**src/rtl/regfile_pkg.sv**
```systemverilog
// Shared widths, requester identifiers and the write-request record used around
// the register-file write-back path.
package regfile_pkg;

  localparam int DATA_W = 32;
  localparam int ADDR_W = 5;
  localparam int NREG   = 1 << ADDR_W;

  localparam int REQ_ALU = 0;
  localparam int REQ_MEM = 1;

  typedef struct packed {
    logic [ADDR_W-1:0] rd;
    logic [DATA_W-1:0] data;
  } wb_req_t;

endpackage

```
**src/rtl/wb_slot.sv**
```systemverilog
// One-entry holding buffer for a pending register write, with a full flag and an
// age bit that marks it as the older of the two slots when both are occupied.
module wb_slot #(
  parameter int DATA_W = regfile_pkg::DATA_W,
  parameter int ADDR_W = regfile_pkg::ADDR_W
) (
  input  logic              clk,
  input  logic              rst,
  input  logic              capture,
  input  logic              drain,
  input  logic              age_in,
  input  logic              promote,
  input  logic [ADDR_W-1:0] load_reg,
  input  logic [DATA_W-1:0] load_data,
  output logic              full,
  output logic              age,
  output logic [ADDR_W-1:0] held_reg,
  output logic [DATA_W-1:0] held_data
);

  logic keep;

  // Writes to register 0 are accepted but never held.
  assign keep = (load_reg != '0);

  // NOTE: non-blocking assignments for every flop so all state samples pre-edge values.
  always_ff @(posedge clk or negedge rst) begin
    if (!rst) begin
      full      <= 1'b0;
      age       <= 1'b0;
      held_reg  <= '0;
      held_data <= '0;
    end else if (capture) begin
      // Capture only happens when empty or draining, so it takes precedence.
      full      <= keep;
      age       <= keep & age_in;
      held_reg  <= load_reg;
      held_data <= load_data;
    end else if (drain) begin
      full <= 1'b0;
      age  <= 1'b0;
    end else if (promote && full) begin
      age <= 1'b1;
    end
  end

endmodule

```
**src/rtl/regfile_wb_arbiter.sv**
```systemverilog
// Write-back arbiter for the single-write-port register file: two holding slots,
// round-robin / oldest-first grant, registered write port and a pending-write mask.
module regfile_wb_arbiter #(
  parameter int DATA_W = regfile_pkg::DATA_W,
  parameter int ADDR_W = regfile_pkg::ADDR_W,
  parameter int NREG   = 2 ** ADDR_W
) (
  input  logic              clk,
  input  logic              rst,
  input  logic              req0_valid,
  output logic              req0_ready,
  input  logic [ADDR_W-1:0] req0_reg,
  input  logic [DATA_W-1:0] req0_data,
  input  logic              req1_valid,
  output logic              req1_ready,
  input  logic [ADDR_W-1:0] req1_reg,
  input  logic [DATA_W-1:0] req1_data,
  output logic              write_back_en,
  output logic [ADDR_W-1:0] write_back_reg,
  output logic [DATA_W-1:0] write_back,
  output logic [NREG-1:0]   pending
);

  import regfile_pkg::REQ_ALU;
  import regfile_pkg::REQ_MEM;

  logic [1:0]        full, age, grant, capture, age_in, promote;
  logic [ADDR_W-1:0] slot_reg  [2];
  logic [DATA_W-1:0] slot_data [2];
  logic              rr, rr_flip;

  assign req0_ready       = ~full[REQ_ALU] | grant[REQ_ALU];
  assign req1_ready       = ~full[REQ_MEM] | grant[REQ_MEM];
  assign capture[REQ_ALU] = req0_valid & req0_ready;
  assign capture[REQ_MEM] = req1_valid & req1_ready;

  // A new capture is younger than anything the other slot keeps; on a shared
  // capture edge the memory slot counts as older. A lone survivor becomes oldest.
  assign age_in[REQ_ALU]  = ~((full[REQ_MEM] & ~grant[REQ_MEM]) |
                              (capture[REQ_MEM] & (req1_reg != '0)));
  assign age_in[REQ_MEM]  = ~(full[REQ_ALU] & ~grant[REQ_ALU]);
  assign promote[REQ_ALU] = ~full[REQ_MEM] | grant[REQ_MEM];
  assign promote[REQ_MEM] = ~full[REQ_ALU] | grant[REQ_ALU];

  wb_slot #(.DATA_W(DATA_W), .ADDR_W(ADDR_W)) u_slot_alu (
    .clk      (clk),
    .rst      (rst),
    .capture  (capture[REQ_ALU]),
    .drain    (grant[REQ_ALU]),
    .age_in   (age_in[REQ_ALU]),
    .promote  (promote[REQ_ALU]),
    .load_reg (req0_reg),
    .load_data(req0_data),
    .full     (full[REQ_ALU]),
    .age      (age[REQ_ALU]),
    .held_reg (slot_reg[REQ_ALU]),
    .held_data(slot_data[REQ_ALU])
  );

  wb_slot #(.DATA_W(DATA_W), .ADDR_W(ADDR_W)) u_slot_mem (
    .clk      (clk),
    .rst      (rst),
    .capture  (capture[REQ_MEM]),
    .drain    (grant[REQ_MEM]),
    .age_in   (age_in[REQ_MEM]),
    .promote  (promote[REQ_MEM]),
    .load_reg (req1_reg),
    .load_data(req1_data),
    .full     (full[REQ_MEM]),
    .age      (age[REQ_MEM]),
    .held_reg (slot_reg[REQ_MEM]),
    .held_data(slot_data[REQ_MEM])
  );

  // NOTE: defaults first so every path assigns every output and no latch is inferred.
  always_comb begin
    grant   = '0;
    rr_flip = 1'b0;
    if (full[REQ_ALU] && full[REQ_MEM]) begin
      if (slot_reg[REQ_ALU] == slot_reg[REQ_MEM]) begin
        // Same destination: program order wins and the pointer is left alone.
        grant[age[REQ_MEM] ? REQ_MEM : REQ_ALU] = 1'b1;
      end else begin
        grant[rr ? REQ_MEM : REQ_ALU] = 1'b1;
        rr_flip = 1'b1;
      end
    end else if (full[REQ_ALU]) begin
      grant[REQ_ALU] = 1'b1;
    end else if (full[REQ_MEM]) begin
      grant[REQ_MEM] = 1'b1;
    end
  end

  always_ff @(posedge clk or negedge rst) begin
    if (!rst) begin
      rr             <= 1'b0;
      write_back_en  <= 1'b0;
      write_back_reg <= '0;
      write_back     <= '0;
    end else begin
      if (rr_flip) rr <= ~rr;
      write_back_en <= |grant;
      if (grant[REQ_ALU]) begin
        write_back_reg <= slot_reg[REQ_ALU];
        write_back     <= slot_data[REQ_ALU];
      end else if (grant[REQ_MEM]) begin
        write_back_reg <= slot_reg[REQ_MEM];
        write_back     <= slot_data[REQ_MEM];
      end
    end
  end

  always_comb begin
    pending = '0;
    if (full[REQ_ALU]) pending[slot_reg[REQ_ALU]] = 1'b1;
    if (full[REQ_MEM]) pending[slot_reg[REQ_MEM]] = 1'b1;
    if (write_back_en) pending[write_back_reg] = 1'b1;
    pending[0] = 1'b0;
  end

endmodule

```
**config.mk**
```make
export PLATFORM = asap7
export DESIGN_NAME = regfile_wb_arbiter
export DESIGN_NICKNAME = d
export VERILOG_FILES = /design/src/rtl/regfile_pkg.sv /design/src/rtl/wb_slot.sv /design/src/rtl/regfile_wb_arbiter.sv
export SDC_FILE = /design/constraint.sdc
export NUM_CORES = 1
export LEC_CHECK = 0
export BUFFER_PORTS_ARGS = -buffer_cell BUFx4_ASAP7_75t_R
export CAP_MARGIN = 20
export CORE_MARGIN = 2.5
export CORE_UTILIZATION = 47
export CORNER = BC
export CTS_CLUSTER_SIZE = 25
export DETAILED_ROUTE_END_ITERATION = 8
export PLACE_DENSITY = 0.74
export SYNTH_ARGS = -nofsm -noshare
export SYNTH_HDL_FRONTEND = slang
export SYNTH_SLANG_ARGS = --single-unit
```
**constraint.sdc**
```tcl
# times in ps, capacitances in fF
create_clock -name clk -period 340 [get_ports clk]
set_input_delay 51 -clock clk [delete_from_list [all_inputs] [get_ports clk]]
set_output_delay 51 -clock clk [all_outputs]
set_load 2 [all_outputs]
```
**asap7_excerpts/config.mk**
```make
# Excerpt of asap7/config.mk
# The design's config.mk overrides what is set with ?=.
export DONT_USE_CELLS          = *x1p*_ASAP7* *xp*_ASAP7*
export DONT_USE_CELLS          += SDF* ICG*
export PLACE_DENSITY ?= 0.60
export MIN_ROUTING_LAYER       ?= M2
export MIN_CLK_ROUTING_LAYER   ?= M4
export MAX_ROUTING_LAYER       ?= M7
```
**asap7_excerpts/tech.lef**
```lef
# Excerpt of asap7/lef/asap7_tech_1x_201209.lef
LAYER M1
  TYPE ROUTING ;
  DIRECTION VERTICAL ;
  PITCH 0.036 ;
  WIDTH 0.018 ;
END M1
LAYER M2
  TYPE ROUTING ;
  DIRECTION HORIZONTAL ;
  WIDTH 0.018 ;
  PITCH 0.045 0.036 ;
END M2
LAYER M3
  TYPE ROUTING ;
  DIRECTION VERTICAL ;
  PITCH 0.036 ;
  WIDTH 0.018 ;
END M3
LAYER M4
  TYPE ROUTING ;
  DIRECTION HORIZONTAL ;
  PITCH 0.048 ;
  WIDTH 0.024 ;
END M4
LAYER M5
  TYPE ROUTING ;
  DIRECTION VERTICAL ;
  PITCH 0.048 ;
  WIDTH 0.024 ;
END M5
LAYER M6
  TYPE ROUTING ;
  DIRECTION HORIZONTAL ;
  PITCH 0.064 ;
  WIDTH 0.032 ;
END M6
LAYER M7
  TYPE ROUTING ;
  DIRECTION VERTICAL ;
  PITCH 0.064 ;
  WIDTH 0.032 ;
  TYPE ROUTING ;
  DIRECTION VERTICAL ;
END M7
# Excerpt of asap7/lef/asap7sc7p5t_28_R_1x_220121a.lef
SITE asap7sc7p5t
  CLASS CORE ;
  SIZE 0.054 BY 0.270 ;
END asap7sc7p5t
```
**asap7_excerpts/setRC.tcl**
```tcl
# Excerpt of asap7/setRC.tcl
# Resistance in kohm and capacitance in fF, per um of wire. Final timing uses extracted values instead.
set_layer_rc -layer M2 -resistance 4.62311E-02 -capacitance 1.84542E-01
set_layer_rc -layer M3 -resistance 3.63251E-02 -capacitance 1.53955E-01
set_layer_rc -layer M4 -resistance 2.03083E-02 -capacitance 1.89434E-01
set_layer_rc -layer M5 -resistance 1.93005E-02 -capacitance 1.71593E-01
set_layer_rc -layer M6 -resistance 1.18619E-02 -capacitance 1.76146E-01
set_layer_rc -layer M7 -resistance 1.25311E-02 -capacitance 1.47030E-01
set_wire_rc -signal -resistance 3.23151E-02 -capacitance 1.73323E-01
set_wire_rc -clock -resistance 5.13971E-02 -capacitance 1.44549E-01
```
**asap7_excerpts/cells.lib**
```liberty
/* Excerpt of the cell library that the flow read, with its values unchanged. Cells: for some kinds
   of gate, the type with the most total area after synthesis of the first run. Some cells of the
   worst setup path after layout of the first run are included. Delay tables are given for some arcs
   of that path, cut to the rows and columns near its slews and loads. Of an arc's conditions, only
   those that set its delay on the path are kept. All files have the units and conditions of the
   first. Other cells, attributes and tables are omitted. */
/* asap7/lib/NLDM/asap7sc7p5t_AO_RVT_FF_nldm_211120.lib.gz */
library (asap7sc7p5t_AO_RVT_FF_nldm_211120) {
  delay_model : table_lookup;
  capacitive_load_unit (1,ff);
  leakage_power_unit : "1pW";
  time_unit : "1ps";
  voltage_unit : "1V";
  nom_temperature : 0;
  nom_voltage : 0.77;
  operating_conditions (PVT_0P77V_0C) {
    process : 1;
    temperature : 0;
    voltage : 0.77;
  }
  lu_table_template (delay_template_7x7_x1) {
    variable_1 : input_net_transition;
    variable_2 : total_output_net_capacitance;
  }
  cell (AO21x1_ASAP7_75t_R) {
    area : 0.08748;
    leakage_power () {
      value : 82.0151;
    }
    pin (Y) {
      direction : output;
      function : "(A1 * A2) + (B)";
      max_capacitance : 46.08;
    }
    pin (A1) {
      direction : input;
      capacitance : 0.620008;
    }
    pin (A2) {
      direction : input;
      capacitance : 0.634173;
    }
    pin (B) {
      direction : input;
      capacitance : 0.634463;
    }
  }
  cell (AO21x2_ASAP7_75t_R) {
    area : 0.10206;
    pin (Y) {
      direction : output;
      function : "(A1 * A2) + (B)";
      max_capacitance : 92.16;
      timing () {
        related_pin : "A2";
        timing_sense : positive_unate;
        timing_type : combinational;
        cell_fall (delay_template_7x7_x1) {
          index_1 ("10, 20, 40, 80");
          index_2 ("2.88, 5.76, 11.52");
          values ( \
            "20.5338, 24.6547, 31.8668", \
            "23.5467, 27.6445, 34.8209", \
            "28.4088, 32.6052, 39.9467", \
            "35.1963, 39.4532, 46.8562" \
          );
        }
      }
    }
    pin (A1) {
      direction : input;
      capacitance : 0.619635;
    }
    pin (A2) {
      direction : input;
      capacitance : 0.635558;
    }
    pin (B) {
      direction : input;
      capacitance : 0.635811;
    }
  }
}
/* asap7/lib/NLDM/asap7sc7p5t_INVBUF_RVT_FF_nldm_220122.lib.gz */
library (asap7sc7p5t_INVBUF_RVT_FF_nldm_211120) {
  lu_table_template (delay_template_7x7_x1) {
    variable_1 : input_net_transition;
    variable_2 : total_output_net_capacitance;
  }
  cell (BUFx4_ASAP7_75t_R) {
    area : 0.10206;
    pin (Y) {
      direction : output;
      function : "A";
      max_capacitance : 184.32;
      timing () {
        related_pin : "A";
        timing_sense : positive_unate;
        timing_type : combinational;
        cell_fall (delay_template_7x7_x1) {
          index_1 ("5, 10, 20");
          index_2 ("2.88, 5.76, 11.52");
          values ( \
            "18.9473, 21.5124, 25.7711", \
            "20.4529, 23.065, 27.3391", \
            "23.9217, 26.5185, 30.7907" \
          );
        }
      }
    }
    pin (A) {
      direction : input;
      capacitance : 0.581966;
    }
  }
}
/* asap7/lib/NLDM/asap7sc7p5t_SIMPLE_RVT_FF_nldm_211120.lib.gz */
library (asap7sc7p5t_SIMPLE_RVT_FF_nldm_250407) {
  lu_table_template (delay_template_7x7) {
    variable_1 : input_net_transition;
    variable_2 : total_output_net_capacitance;
  }
  cell (NOR2x1_ASAP7_75t_R) {
    area : 0.08748;
    cell_leakage_power : 45.8729;
    leakage_power () {
      value : 45.8729;
    }
    pin (Y) {
      direction : output;
      function : "(!A * !B)";
      max_capacitance : 46.08;
    }
    pin (A) {
      direction : input;
      capacitance : 1.08944;
    }
    pin (B) {
      direction : input;
      capacitance : 1.10419;
    }
  }
  cell (OR3x1_ASAP7_75t_R) {
    area : 0.08748;
    pin (Y) {
      direction : output;
      function : "(A) + (B) + (C)";
      max_capacitance : 46.08;
      timing () {
        related_pin : "C";
        timing_sense : positive_unate;
        timing_type : combinational;
        cell_fall (delay_template_7x7) {
          index_1 ("5, 10, 20, 40");
          index_2 ("0.72, 1.44");
          values ( \
            "19.7481, 22.3152", \
            "20.6325, 23.1986", \
            "22.3352, 24.8895", \
            "24.8863, 27.5249" \
          );
        }
      }
    }
    pin (A) {
      direction : input;
      capacitance : 0.653695;
    }
    pin (B) {
      direction : input;
      capacitance : 0.613187;
    }
    pin (C) {
      direction : input;
      capacitance : 0.646268;
    }
  }
  cell (OR5x1_ASAP7_75t_R) {
    area : 0.11664;
    pin (Y) {
      direction : output;
      function : "(A) + (B) + (C) + (D) + (E)";
      max_capacitance : 46.08;
      timing () {
        related_pin : "E";
        timing_sense : positive_unate;
        timing_type : combinational;
        cell_fall (delay_template_7x7) {
          index_1 ("5, 10");
          index_2 ("2.88, 5.76");
          values ( \
            "39.835, 48.3359", \
            "40.6736, 49.1681" \
          );
        }
      }
    }
    pin (A) {
      direction : input;
      capacitance : 0.56734;
    }
    pin (B) {
      direction : input;
      capacitance : 0.522478;
    }
    pin (C) {
      direction : input;
      capacitance : 0.520474;
    }
    pin (D) {
      direction : input;
      capacitance : 0.52088;
    }
    pin (E) {
      direction : input;
      capacitance : 0.561649;
    }
  }
  cell (XOR2x2_ASAP7_75t_R) {
    area : 0.16038;
    pin (Y) {
      direction : output;
      function : "(A * !B) + (!A * B)";
      max_capacitance : 92.16;
      timing () {
        related_pin : "A";
        timing_sense : positive_unate;
        timing_type : combinational;
        when : "!B";
        cell_fall (delay_template_7x7) {
          index_1 ("40, 80");
          index_2 ("1.44, 2.88");
          values ( \
            "28.8609, 31.5017", \
            "36.4853, 39.239" \
          );
        }
      }
    }
    pin (A) {
      direction : input;
      capacitance : 0.995826;
    }
    pin (B) {
      direction : input;
      capacitance : 1.08174;
    }
  }
}
/* asap7/lib/NLDM/asap7sc7p5t_SEQ_RVT_FF_nldm_220123.lib */
library (asap7sc7p5t_SEQ_RVT_FF_nldm_220123) {
  lu_table_template (delay_template_7x7) {
    variable_1 : input_net_transition;
    variable_2 : total_output_net_capacitance;
  }
  cell (DFFASRHQNx1_ASAP7_75t_R) {
    area : 0.37908;
    leakage_power () {
      value : 190.671;
    }
    pin (QN) {
      direction : output;
      function : "IQN";
      max_capacitance : 46.08;
      timing () {
        related_pin : "CLK";
        timing_sense : non_unate;
        timing_type : rising_edge;
        cell_fall (delay_template_7x7) {
          index_1 ("10, 20, 40");
          index_2 ("2.88, 5.76");
          values ( \
            "48.2945, 57.9249", \
            "51.0991, 60.73", \
            "55.2367, 64.8754" \
          );
        }
      }
    }
    pin (CLK) {
      direction : input;
      capacitance : 0.503152;
    }
    pin (D) {
      direction : input;
      capacitance : 0.623429;
    }
    pin (RESETN) {
      direction : input;
      capacitance : 0.802909;
    }
    pin (SETN) {
      direction : input;
      capacitance : 1.16446;
    }
    ff (IQN,IQNN) {
      clear : "!SETN";
      clocked_on : "CLK";
      next_state : "!D";
      preset : "!RESETN";
    }
  }
}
```
# ---- The excerpt's cells in the synthesized netlist of the first run
# cell_type count total_area_um2
set synth_cells_by_type {}
lappend synth_cells_by_type {DFFASRHQNx1 116 43.973}
lappend synth_cells_by_type {AO21x1 86 7.523}
lappend synth_cells_by_type {NOR2x1 73 6.386}
lappend synth_cells_by_type {AO21x2 11 1.123}
lappend synth_cells_by_type {XOR2x2 6 0.962}
lappend synth_cells_by_type {OR3x1 6 0.525}
lappend synth_cells_by_type {OR5x1 3 0.350}
lappend synth_cells_by_type {{types not in the excerpt (22)} 293 25.719}
lappend synth_cells_by_type {total 594 86.561}

# ---- Cell delays on the worst setup path of the routed design of the first run
# With extracted wires. A load is pins plus wire; the timer also models wire resistance, so a delay can differ from the table's value at that load.
dict set report layout_launch {
  path_kind {reg2out}
  launch_clk_at_ps 59.5
}
# cell_type arc edges input_wire_delay_ps input_transition_ps output_load_fF cell_delay_ps out_arrival_ps
set layout_arcs {}
lappend layout_arcs {DFFASRHQNx1 {CLK -> QN} {rise -> fall} 0.0 10.0 5.41 56.6 116.1}
lappend layout_arcs {XOR2x2 {A -> Y} {fall -> fall} 0.4 40.4 1.44 28.9 145.4}
lappend layout_arcs {OR5x1 {E -> Y} {fall -> fall} 0.1 9.3 3.97 43.5 189.0}
lappend layout_arcs {AO21x2 {A2 -> Y} {fall -> fall} 0.4 29.3 4.76 28.3 217.7}
lappend layout_arcs {OR3x1 {C -> Y} {fall -> fall} 0.3 17.9 0.72 22.0 240.0}
lappend layout_arcs {BUFx4 {A -> Y} {fall -> fall} 0.1 9.4 3.31 20.4 260.4}
dict set report layout_path_end {
  t_arrival_ps 261.4
  t_required_ps 289.0
  slack_ps 27.6
}

==> impl_results.rst, run 1 <==
.. list-table::
   :header-rows: 1

   * - Metric
     - Value
   * - Final global-route overflow total
     - 0
   * - Global-route track usage on M3
     - 15.1%
   * - Kind of start point of the critical path
     - register
   * - Max-slew violation total from the final report
     - 52
   * - CTS sink count
     - 116
   * - First-pass GRT wire length
     - 3380 um
   * - Mean routed wirelength per cell
     - 2.29 um
   * - Final hold violations
     - 0
   * - Leading cell types by total area after synthesis
     - DFFASRHQNx1_ASAP7_75t_R 51%, AO21x1_ASAP7_75t_R 8.7%, AO222x2_ASAP7_75t_R 7.9%, NOR2x1_ASAP7_75t_R 7.4%, INVx1_ASAP7_75t_R 6.0%
   * - Number of max-cap violations
     - 0
   * - Minimum clock period
     - 312 ps
   * - Cell with the biggest individual delay on the critical path
     - DFFASRHQNx1_ASAP7_75t_R
   * - Dominant combinational cell family by area after synthesis
     - compound AO/OA/AOI/OAI gates
   * - Ys flop type
     - DFFASRHQNx1_ASAP7_75t_R
   * - Kind of end point of the critical path
     - output port
   * - Initial Util
     - 48.5%
   * - Fraction of synthesis flops using an asynchronous set or reset pin
     - 100%
   * - Vias per cell
     - 6.93
   * - Wire length the detailed router placed on M2
     - 688 um
   * - Y dimension of the die
     - 18.6 um
   * - Number of distinct library cells after synthesis
     - 29
   * - Status
     - complete, but fails checks
   * - Number of nets with antenna violations after routing
     - 0
   * - Classification of the worst-slack hold path
     - primary input to async pin
   * - GRT M4 Usage
     - 4.34%
   * - Simple-gate area share of the yosys netlist
     - 14.9%
   * - Lkg Pwr
     - 0.0546 uW
   * - Internal power
     - 1930 uW
   * - Total area of multi-input combinational cells
     - 33.7 um^2
   * - IO Count
     - 150
   * - Total CTS buffers
     - 17
   * - Routability cong.
     - 0.610
   * - Category of the most critical setup path
     - register to output port
   * - Via count of the first global-routing pass
     - 6,283
   * - M4 Wirelength
     - 301 um
   * - Total number of vias
     - 6,667
   * - CTS tree
     - built
   * - Compound-gate portion of the synthesized area
     - 22.9%
   * - Chip Width
     - 18.6 um
   * - Placed Cells incl. Taps
     - 931
   * - Synthesized instance count
     - 594
   * - Number of DRC violations after detailed routing
     - 0
   * - Core region area
     - 179 um^2
   * - Portion of the clock cycle consumed by the worst path in the final layout
     - 91.9%
   * - Worst ir drop on vdd
     - 5.81 mV
   * - Source-to-sink clock delay at the later pin of the worst-skew pair
     - 60 ps
   * - Fmax
     - 3200 MHz
   * - Largest fanout on the critical path
     - 6
   * - Number of buffers added for setup after CTS
     - 0
   * - Series of cell instances along the critical path
     - XOR2x2, OR5x1, AO21x2, OR3x1, BUFx4
   * - Tightest Pin Transition
     - 367 ps
   * - Pre-antenna DRT Iters
     - 4
   * - Switching component of the power
     - 1060 uW
   * - CTS Buffer Depth
     - 2
   * - Reg area
     - 44.0 um^2
   * - Fraction of layout cells with a size suffix above 1
     - 30.0%
   * - CTS Hold Buffers Added
     - 0
   * - Synthesized-area fraction occupied by xor and xnor cells
     - 1.11%
   * - Max FFs per register
     - 37
   * - ANT cells
     - 0
   * - Violation count after the first detailed-routing iteration
     - 190
   * - Detailed Place HPWL
     - 1680 um
   * - Number of buffers added on ports
     - 148
   * - Required time of the critical path
     - 289 ps
   * - Overall fraction of global-route tracks in use
     - 7.73%
   * - Switching power share of the total
     - 35.4%
   * - Worst endpoint data arrival time
     - 261 ps
   * - Post-synthesis cell area
     - 86.6 um^2
   * - Area overhead of the layout relative to synthesis
     - 30.7%
   * - Clock network power share
     - 21.9%
   * - Combinational share of power
     - 45.4%
   * - Post-Route WL
     - 2200 um
   * - Setup Viol. Count Final
     - 0
   * - CTS clk-pin slew, worst paths
     - 11 ps
   * - Total of flip-flops plus latches after synthesis
     - 116
   * - Most common library cells after synthesis
     - 119 x INVx1_ASAP7_75t_R, 116 x DFFASRHQNx1_ASAP7_75t_R, 86 x AO21x1_ASAP7_75t_R, 73 x NOR2x1_ASAP7_75t_R, 39 x AO222x2_ASAP7_75t_R
   * - Unrepaired setup endpoints after global routing
     - no
   * - Count of cells resized by post-cts repair
     - 0
   * - Final standard cell count with taps included and fillers excluded
     - 962
   * - Number of inserted filler cells in the final layout
     - 921
   * - Fraction of the mapped netlist area in adder cells
     - 0%
   * - Power per Cell Area
     - 26,500 nW/um^2
   * - Stage delay of the slowest cell on the critical path
     - 57 ps
   * - Synth warnings
     - 1
   * - Most common cell in the synthesized netlist
     - INVx1_ASAP7_75t_R
   * - Count of nets after finishing
     - 930
   * - Most Used Layer, Global Route
     - M3
   * - Clock root cell
     - BUFx4_ASAP7_75t_R
   * - Cell Rows
     - 49
   * - M2 Track Usage GR
     - 14.5%
   * - Total number of H-tree levels
     - 4
   * - Syn Area/Cell
     - 0.146 um^2
   * - M3 wirelength from detailed routing
     - 1030 um
   * - Setup TNS
     - 0 ps
   * - DIE AREA
     - 345 um^2
   * - Top-area cell type share of the netlist area
     - 50.8%
   * - Sequential fraction of the synthesis area
     - 50.8%
   * - Maximum number of pins on one net before global-route repair
     - 117
   * - Part of the power in registers
     - 32.7%
   * - Largest clock skew in the final design
     - 3.34 ps
   * - Max transition margin
     - -14.7%
   * - Yosys top cell by area
     - DFFASRHQNx1_ASAP7_75t_R
   * - Failing checks
     - slew limit
## per-layer routing
metal / up-vias / share of wire (%)
M4: 122 / 14
M5: 0 / 8.0
M1: 2440 / -
M6: 0 / 0
M2: 3569 / 31
M3: 536 / 47
M7: - / 0
## path summary, 6_finish.rpt
kind                                                    startpoint                                    to  slack [ps]  cells after the start
worst max-delay path            u_slot_mem.held_reg[0]$_DFFE_PN0P_                            req0_ready          28                      5
worst max register to register  u_slot_mem.held_reg[0]$_DFFE_PN0P_  u_slot_alu.held_data[21]$_DFFE_PN0P_          42                      7
max in group asynchronous                                      rst             write_back[5]$_DFFE_PN0P_         215                      1
worst min-delay path                                           rst  u_slot_mem.held_data[30]$_DFFE_PN0P_           5                      1
worst min register to register  u_slot_alu.held_reg[1]$_DFFE_PN0P_    u_slot_alu.held_reg[1]$_DFFE_PN0P_          49                      1
min in group clk                                      req1_data[1]   u_slot_mem.held_data[1]$_DFFE_PN0P_           8                      2
## power by group through the flow
stage | clock (uW) | combinational, uW | sequential (uW)
3_3_place_gp | 0 | 1340 | 984
6_report | 655 | 1360 | 979
5_1_grt | 680 | 1420 | 993
3_5_place_dp | 0 | 1360 | 987
2_1_floorplan | 0 | 1040 | 949
4_1_cts | 660 | 1360 | 979
## area by class of cell
class | count | share of cell area [%]
timing repair buffer | 162 | 14.6
inverter | 119 | 4.60
sequential | 116 | 38.9
tap | 98 | 2.53
clock buffer | 27 | 4.70
tie | 117 | 4.52
clock inverter | 4 | 0.296
multi-input combinational | 319 | 29.8
## cell families (layout without fill, tap and decap cells)
| family | Yosys count | in the layout |
|---|---|---|
| AO/OA/AOI/OAI | 172 | 172 |
| XOR/XNOR | 6 | 6 |
| AND/OR/NAND/NOR | 141 | 141 |
| other | 2 | 117 |
| flip-flops | 116 | 116 |
| buffers and inverters | 157 | 312 |
## critical path, delay by kind of cell, from the launching register on
family,cells,cell delay [ps]
and+or+nand+nor,2,66
DFF,1,57
xor gates and xnor gates,1,29
AOI/OAI and AO/OA,1,28
buffers and inverters,1,20
## layout by cell type (no fill, tap or decap), types with 2 or more instances in the layout
cell,n
AO21x1_ASAP7_75t_R,86
AND3x1_ASAP7_75t_R,29
OR5x1_ASAP7_75t_R,3
BUFx10_ASAP7_75t_R,16
DFFASRHQNx1_ASAP7_75t_R,116
AO22x1_ASAP7_75t_R,13
NAND3x1_ASAP7_75t_R,4
BUFx2_ASAP7_75t_R,2
AO32x1_ASAP7_75t_R,14
XOR2x2_ASAP7_75t_R,6
BUFx12_ASAP7_75t_R,7
OR4x1_ASAP7_75t_R,3
NAND2x1_ASAP7_75t_R,7
BUFx6f_ASAP7_75t_R,4
BUFx3_ASAP7_75t_R,10
AND4x1_ASAP7_75t_R,10
AO21x2_ASAP7_75t_R,11
INVx3_ASAP7_75t_R,2
BUFx4_ASAP7_75t_R,149
INVx1_ASAP7_75t_R,119
NOR2x1_ASAP7_75t_R,73
OA21x2_ASAP7_75t_R,3
OR3x1_ASAP7_75t_R,6
AO222x2_ASAP7_75t_R,39
AND2x2_ASAP7_75t_R,4
OAI21x1_ASAP7_75t_R,4
TIEHIx1_ASAP7_75t_R,116
## metrics by stage
stage | utilization [%] | hold WS [ps] | total power, uW | area [um^2] | worst slack (ps)
2_1_floorplan | - | 34.1 | 1990 | 91.6 | 90.0
3_3_place_gp | 60.2 | 47.0 | 2320 | 107 | 52.7
3_5_place_dp | 60.2 | 49.0 | 2340 | 107 | 49.9
4_1_cts | 63.3 | 6.04 | 3000 | 113 | 26.0
5_1_grt | 63.3 | 3.64 | 3090 | 113 | 17.8
6_report | 63.3 | 4.96 | 2990 | 113 | 27.6
Power figures use the tool's default switching activity.
==> inputs of run 2 (changes only) <==
Settings changed: SETUP_SLACK_MARGIN set to 40.0.
==> run 2 against run 1 <==
The flow still finishes with violations (slew limit). Via count grew 0.36%. Power grew 0.71%. Worst hold slack gained 0.48 ps. Design area grew 0.72%. Clock power is essentially flat. Cell count grew 0.94%. Non-clock buffer count grew 9. Maximum frequency grew 5.4%. Die area is the same. First-iteration DRC count grew 3.7%. Sequential power shrank 1%. Sequential share of layout area shrank 0.28 points. Critical path type unchanged.
==> impl_results.rst, run 2 (synthesis results as in run 1) <==
.. list-table::
   :header-rows: 1

   * - Metric
     - Value
   * - Max FFs per register
     - 37 (unchanged)
   * - CTS tree
     - built (unchanged)
   * - Final global-route overflow total
     - 0 (unchanged)
   * - Category of the most critical setup path
     - register to output port (unchanged)
   * - CTS clk-pin slew, worst paths
     - 11 ps (about the same)
   * - Routability cong.
     - 0.610 (unchanged)
   * - IO Count
     - 150 (unchanged)
   * - Kind of start point of the critical path
     - register (unchanged)
   * - Number of inserted filler cells in the final layout
     - 918 (was 921)
   * - Buffers and inverters on the worst path
     - 1 (unchanged)
   * - Total number of vias
     - 6,691 (was 6,667)
   * - CTS sink count
     - 116 (unchanged)
   * - Final hold violations
     - 0 (unchanged)
   * - Cell with the biggest individual delay on the critical path
     - DFFASRHQNx1_ASAP7_75t_R (unchanged)
   * - Failing checks
     - slew limit (unchanged)
   * - Mean routed wirelength per cell
     - 2.28 um (was 2.29 um)
   * - Stage delay of the slowest cell on the critical path
     - 46 ps (was 57 ps)
   * - Final instance area
     - 114 um^2 (was 113 um^2)
   * - Detailed Place HPWL
     - 1680 um (unchanged)
   * - Total power
     - 3020 uW (was 2990 uW)
   * - Number of buffers added on ports
     - 148 (unchanged)
   * - Uppermost routed layer
     - M6 (was M5)
   * - Fmax
     - 3380 MHz (was 3200 MHz)
   * - Commonest non-fill, non-tap cell in the layout
     - BUFx4_ASAP7_75t_R (unchanged)
   * - Largest clock skew in the final design
     - 3.34 ps (about the same)
   * - Number of max-cap violations
     - 0 (unchanged)
   * - Total number of H-tree levels
     - 4 (unchanged)
   * - Via count of the first global-routing pass
     - 6,294 (was 6,283)
   * - Max transition margin
     - -13.0% (was -14.7%)
   * - Clock root cell
     - BUFx4_ASAP7_75t_R (unchanged)
   * - Final standard cell utilization of the core
     - 63.8% (was 63.3%)
   * - Fraction of layout cells with a size suffix above 1
     - 30.9% (was 30.0%)
   * - Kind of end point of the critical path
     - output port (unchanged)
   * - Setup TNS
     - 0 ps (unchanged)
   * - Number of DRC violations after detailed routing
     - 0 (unchanged)
   * - ANT cells
     - 0 (unchanged)
   * - Minimum clock period
     - 296 ps (was 312 ps)
   * - Total CTS buffers
     - 17 (unchanged)
   * - Most frequent cells in the layout
     - 149 x BUFx4_ASAP7_75t_R, 117 x INVx1_ASAP7_75t_R, 116 x DFFASRHQNx1_ASAP7_75t_R, 116 x TIEHIx1_ASAP7_75t_R, 86 x AO21x1_ASAP7_75t_R (was 149 x BUFx4_ASAP7_75t_R, 119 x INVx1_ASAP7_75t_R, 116 x DFFASRHQNx1_ASAP7_75t_R, 116 x TIEHIx1_ASAP7_75t_R, 86 x AO21x1_ASAP7_75t_R)
   * - Power per Cell Area
     - 26,500 nW/um^2 (about the same)
   * - Area overhead of the layout relative to synthesis
     - 31.6% (was 30.7%)
   * - M4 Wirelength
     - 314 um (was 301 um)
   * - Source-to-sink clock delay at the later pin of the worst-skew pair
     - 60 ps (about the same)
   * - Largest fanout on the critical path
     - 5 (was 6)
   * - Overall fraction of global-route tracks in use
     - 7.75% (was 7.73%)
   * - Core region area
     - 179 um^2 (unchanged)
   * - Number of nets with antenna violations after routing
     - 0 (unchanged)
   * - DIE AREA
     - 345 um^2 (unchanged)
   * - Unrepaired setup endpoints after global routing
     - yes (was no)
   * - Pre-antenna DRT Iters
     - 4 (unchanged)
   * - Setup Viol. Count Final
     - 0 (unchanged)
   * - Chip Width
     - 18.6 um (unchanged)
   * - Family with the most delay on the worst path
     - simple AND/OR/NAND/NOR gates (unchanged)
   * - Y dimension of the die
     - 18.6 um (unchanged)
   * - Count of nets after finishing
     - 939 (was 930)
   * - Classification of the worst-slack hold path
     - primary input to async pin (unchanged)
   * - Portion of the clock cycle consumed by the worst path in the final layout
     - 87.1% (was 91.9%)
   * - Post-Route WL
     - 2210 um (was 2200 um)
   * - Initial Util
     - 48.5% (unchanged)
   * - Worst ir drop on vdd
     - 5.75 mV (was 5.81 mV)
   * - Violation count after the first detailed-routing iteration
     - 197 (was 190)
   * - Maximum number of pins on one net before global-route repair
     - 117 (unchanged)
   * - Cell Rows
     - 49 (unchanged)
   * - Lkg Pwr
     - 0.0554 uW (was 0.0546 uW)
   * - Max-slew violation total from the final report
     - 51 (was 52)
   * - Wire length the detailed router placed on M2
     - 680 um (was 688 um)
   * - M3 wirelength from detailed routing
     - 1030 um (about the same)
   * - First-pass GRT wire length
     - 3390 um (was 3380 um)
   * - Cell Area, Placed
     - 107 um^2 (unchanged)
   * - Series of cell instances along the critical path
     - XOR2x2, OR5x1, AO21x2, OR3x1, BUFx4 (unchanged)
   * - Worst endpoint data arrival time
     - 245 ps (was 261 ps)
   * - Status
     - complete, but fails checks (unchanged)
   * - CTS Buffer Depth
     - 2 (unchanged)
   * - Vias per cell
     - 6.89 (was 6.93)
   * - Required time of the critical path
     - 289 ps (about the same)
   * - Tightest Pin Transition
     - 362 ps (was 367 ps)
run 2: cell type report:
| type | count | area (um^2) | share of cell area [%] |
|---|---|---|---|
| Tie cell | 117 | 5.12 | 4.49 |
| Tap cell | 98 | 2.86 | 2.51 |
| Sequential cell | 116 | 44.0 | 38.6 |
| Timing Repair Buffer | 171 | 17.4 | 15.2 |
| Clock buffer | 27 | 5.32 | 4.67 |
| Multi-Input combinational cell | 319 | 33.7 | 29.6 |
| Clock inverter | 4 | 0.335 | 0.294 |
| Inverter | 119 | 5.23 | 4.59 |
run 2: path summary, 6_finish.rpt:
path                                                      start  slack [ps]                                    to  cells after the start
setup / recovery             u_slot_mem.held_reg[2]$_DFFE_PN0P_          44                            req0_ready                      5
hold / removal                                              rst           5  u_slot_mem.held_data[30]$_DFFE_PN0P_                      1
setup reg to reg             u_slot_mem.held_reg[2]$_DFFE_PN0P_          57  u_slot_alu.held_data[21]$_DFFE_PN0P_                      7
hold reg to reg            u_slot_alu.held_data[10]$_DFFE_PN0P_          51  u_slot_alu.held_data[10]$_DFFE_PN0P_                      2
max in group asynchronous                                   rst         216             write_back[5]$_DFFE_PN0P_                      1
min in group clk                                  req1_data[11]           8  u_slot_mem.held_data[11]$_DFFE_PN0P_                      2
run 2: layer usage:
metal,vias to the layer above,GRT usage (%)
M1,2458,-
M2,3535,14.6
M3,569,15.2
M4,127,4.34
M5,2,4.11
M6,0,0
M7,-,0
run 2: power by group:
part	switching (uW)	total, uW	leakage [uW]	internal (uW)
Combinational	698	1390	0.0368	694
Sequential	154	969	0.0133	815
Clock	213	655	0.00529	442
Total	1070	3020	0.0554	1950
run 2: worst reg2reg max path: stages, from the launching register on:
cell and delay [ps]:
DFFASRHQNx1_ASAP7_75t_R 46, XOR2x2_ASAP7_75t_R 26, OR5x1_ASAP7_75t_R 43, OR4x1_ASAP7_75t_R 28, OA211x2_ASAP7_75t_R 56, BUFx6f_ASAP7_75t_R 42
NOR2x1_ASAP7_75t_R 14, AO21x2_ASAP7_75t_R 13
run 2: what timing repair did:
item | CTS | global route
resized for setup | 1 | 1
setup endpoints to repair | 25 | 19
setup buffers | 3 | 6
pin swaps | 0 | 1
cloned | 0 | 0
hold buffers | 0 | 0
run 2: metrics by stage:
| stage | setup WS (ps) | instances | hold WS, ps |
|---|---|---|---|
| after floorplan | 90.0 | 709 | 34.1 |
| after global placement | 52.7 | 931 | 47.0 |
| after detailed placement | 49.9 | 931 | 49.0 |
| after CTS | 32.0 | 965 | 6.04 |
| after global routing | 36.5 | 971 | 3.64 |
| final | 43.7 | 971 | 5.44 |
==> inputs of run 3 (changes only) <==
Settings changed: CTS_BUF_LIST set to BUFx16f_ASAP7_75t_R.
==> run 3 against run 2 <==
The flow now finishes without violations. Utilization up 0.16 points. Clock-buffer cell count down 10. Design area up 0.26%. Critical path depth up 2. Clock power up 9.9%. Worst setup slack better by 4.2 ps. Routed wire length about the same. Combinational power about the same. Sequential share of layout area down 0.099 points. Critical endpoint is now u_slot_alu.held_data[21]$_DFFE_PN0P_.
==> impl_results.rst, run 3 (synthesis results as in run 1) <==
.. list-table::
   :header-rows: 1

   * - Metric
     - Value
   * - Number of DRC violations after detailed routing
     - 0 (unchanged)
   * - IO Count
     - 150 (unchanged)
   * - Kind of end point of the critical path
     - register (was output port)
   * - Uppermost routed layer
     - M5 (was M6)
   * - Pre-CTS WS
     - 49.9 ps (unchanged)
   * - M3 wirelength from detailed routing
     - 1040 um (was 1030 um)
   * - Setup TNS
     - 0 ps (unchanged)
   * - CTS clk-pin slew, worst paths
     - 8 ps (was 11 ps)
   * - Number of nets with antenna violations after routing
     - 0 (unchanged)
   * - Number of max-cap violations
     - 0 (unchanged)
   * - Reg area
     - 44.0 um^2 (unchanged)
   * - Via count of the first global-routing pass
     - 6,292 (was 6,294)
   * - DIE AREA
     - 345 um^2 (unchanged)
   * - Vias per cell
     - 6.92 (was 6.89)
   * - Wire length the detailed router placed on M2
     - 691 um (was 680 um)
   * - CTS sink count
     - 116 (unchanged)
   * - Clock root cell
     - BUFx16f_ASAP7_75t_R (was BUFx4_ASAP7_75t_R)
   * - Y dimension of the die
     - 18.6 um (unchanged)
   * - Total CTS buffers
     - 17 (unchanged)
   * - Final global-route overflow total
     - 0 (unchanged)
   * - Source-to-sink clock delay at the later pin of the worst-skew pair
     - 48 ps (was 60 ps)
   * - Number of inserted filler cells in the final layout
     - 910 (was 918)
   * - Tightest Pin Transition
     - 118 ps (was 362 ps)
   * - Startpoint of the worst register-to-register path
     - u_slot_mem.held_reg[1]$_DFFE_PN0P_ (was u_slot_mem.held_reg[2]$_DFFE_PN0P_)
   * - Worst setup path startpoint
     - u_slot_mem.held_reg[1]$_DFFE_PN0P_ (was u_slot_mem.held_reg[2]$_DFFE_PN0P_)
   * - Fmax
     - 3420 MHz (was 3380 MHz)
   * - Cell Rows
     - 49 (unchanged)
   * - Commonest non-fill, non-tap cell in the layout
     - BUFx4_ASAP7_75t_R (unchanged)
   * - Final worst slack
     - 47.9 ps (was 43.7 ps)
   * - Max transition margin
     - 63.0% (was -13.0%)
   * - M4 Wirelength
     - 297 um (was 314 um)
   * - Portion of the clock cycle consumed by the worst path in the final layout
     - 85.9% (was 87.1%)
   * - Post-Route WL
     - 2210 um (about the same)
   * - Largest fanout on the critical path
     - 24 (was 5)
   * - Worst endpoint data arrival time
     - 323 ps (was 245 ps)
   * - Minimum clock period
     - 292 ps (was 296 ps)
   * - CTS Hold Buffers Added
     - 0 (unchanged)
   * - Overall fraction of global-route tracks in use
     - 7.76% (was 7.75%)
   * - Core region area
     - 179 um^2 (unchanged)
   * - Required time of the critical path
     - 371 ps (was 289 ps)
   * - Post-route worst hold slack
     - 16.3 ps (was 5.44 ps)
   * - Detailed Place HPWL
     - 1680 um (unchanged)
   * - Total area of multi-input combinational cells
     - 33.7 um^2 (unchanged)
   * - ANT cells
     - 0 (unchanged)
   * - Violation count after the first detailed-routing iteration
     - 204 (was 197)
   * - Chip Width
     - 18.6 um (unchanged)
   * - Initial Util
     - 48.5% (unchanged)
   * - Power per Cell Area
     - 26,800 nW/um^2 (was 26,500 nW/um^2)
   * - Routability cong.
     - 0.610 (unchanged)
   * - Area overhead of the layout relative to synthesis
     - 32.0% (was 31.6%)
   * - Status
     - finished clean (was complete, but fails checks)
   * - Classification of the worst-slack hold path
     - primary input to async pin (unchanged)
   * - Total number of H-tree levels
     - 4 (unchanged)
   * - Category of the most critical setup path
     - register to register (was register to output port)
   * - Lkg Pwr
     - 0.0559 uW (was 0.0554 uW)
   * - Kind of start point of the critical path
     - register (unchanged)
   * - Setup Viol. Count Final
     - 0 (unchanged)
   * - Cell Area, Placed
     - 107 um^2 (unchanged)
   * - Placed Cells incl. Taps
     - 931 (unchanged)
   * - Unrepaired setup endpoints after global routing
     - no (was yes)
   * - Worst ir drop on vdd
     - 6.53 mV (was 5.75 mV)
   * - Total number of vias
     - 6,674 (was 6,691)
   * - Final hold violations
     - 0 (unchanged)
   * - CTS tree
     - built (unchanged)
   * - Count of nets after finishing
     - 932 (was 939)
   * - Maximum number of pins on one net before global-route repair
     - 117 (unchanged)
   * - Mean routed wirelength per cell
     - 2.29 um (was 2.28 um)
   * - Max-slew violation total from the final report
     - 0 (was 51)
   * - Pre-antenna DRT Iters
     - 4 (unchanged)
   * - CTS Buffer Depth
     - 2 (unchanged)
   * - First-pass GRT wire length
     - 3410 um (was 3390 um)
   * - Most frequent cells in the layout
     - 148 x BUFx4_ASAP7_75t_R, 120 x INVx1_ASAP7_75t_R, 116 x DFFASRHQNx1_ASAP7_75t_R, 116 x TIEHIx1_ASAP7_75t_R, 86 x AO21x1_ASAP7_75t_R (was 149 x BUFx4_ASAP7_75t_R, 117 x INVx1_ASAP7_75t_R, 116 x DFFASRHQNx1_ASAP7_75t_R, 116 x TIEHIx1_ASAP7_75t_R, 86 x AO21x1_ASAP7_75t_R)
   * - Max FFs per register
     - 37 (unchanged)
   * - Fraction of layout cells with a size suffix above 1
     - 30.0% (was 30.9%)
   * - Final standard cell count with taps included and fillers excluded
     - 964 (was 971)
   * - Largest clock skew in the final design
     - 6.01 ps (was 3.34 ps)
   * - Number of buffers added on ports
     - 148 (unchanged)
   * - Final instance area
     - 114 um^2 (about the same)
[run 3: cell count changes in the layout (fill, tap and decap cells not counted)]
cell	delta
BUFx10_ASAP7_75t_R	-16
BUFx12_ASAP7_75t_R	-7
BUFx16f_ASAP7_75t_R	+18
BUFx2_ASAP7_75t_R	-2
BUFx3_ASAP7_75t_R	-8
BUFx4_ASAP7_75t_R	-1
BUFx8_ASAP7_75t_R	-1
INVx1_ASAP7_75t_R	+3
INVx2_ASAP7_75t_R	+7
[run 3: per-stage QoR]
stage	total power, uW	utilization, %
after global placement	2320	60.2
after detailed placement	2340	60.2
after CTS	3070	63.7
final	3070	64.0
after floorplan	1990	-
after global routing	3160	64.0
[run 3: area by class of cell]
type	count	area share (%)
clock buffer	17	4.77
clock inverter	14	0.779
inverter	119	4.57
multi-input combinational	319	29.5
sequential	116	38.5
tap	98	2.50
tie	117	4.48
timing repair buffer	164	14.9
[run 3: worst max-delay path, cell delays in order, from the launching register on]
cell	delay, ps
DFFASRHQNx1_ASAP7_75t_R	55
XOR2x2_ASAP7_75t_R	29
OR5x1_ASAP7_75t_R	40
OR4x1_ASAP7_75t_R	28
OA211x2_ASAP7_75t_R	57
BUFx6f_ASAP7_75t_R	33
NOR2x1_ASAP7_75t_R	10
AO21x2_ASAP7_75t_R	13
[run 3: metal layers]
| layer | GRT usage (%) | vias to the layer above |
|---|---|---|
| M7 | 0 | - |
| M6 | 0 | 0 |
| M5 | 3.92 | 0 |
| M4 | 4.28 | 117 |
| M3 | 15.2 | 555 |
| M2 | 14.8 | 3558 |
| M1 | - | 2444 |
[run 3: report_power, final]
part | switching (uW) | internal, uW | leakage, uW
Clock | 250 | 470 | 0.00608
Combinational | 686 | 681 | 0.0365
Sequential | 163 | 815 | 0.0133
[run 3: repair_timing]
item | 4_1_cts | 5_1_grt
endpoints found under the setup margin | 0 | 15
setup buffers | 0 | 1
gates resized for setup | 0 | 1
[run 3: worst paths after layout]
kind	slack [ps]	cells past startpoint	to
worst max register to register	48	7	u_slot_alu.held_data[21]$_DFFE_PN0P_
worst min-delay path	16	1	u_slot_mem.held_data[28]$_DFFE_PN0P_
max in group asynchronous	232	2	u_slot_mem.held_data[2]$_DFFE_PN0P_
worst min register to register	49	1	u_slot_alu.held_reg[1]$_DFFE_PN0P_
worst max-delay path	48	7	u_slot_alu.held_data[21]$_DFFE_PN0P_
min in group clk	22	2	u_slot_mem.held_data[25]$_DFFE_PN0P_
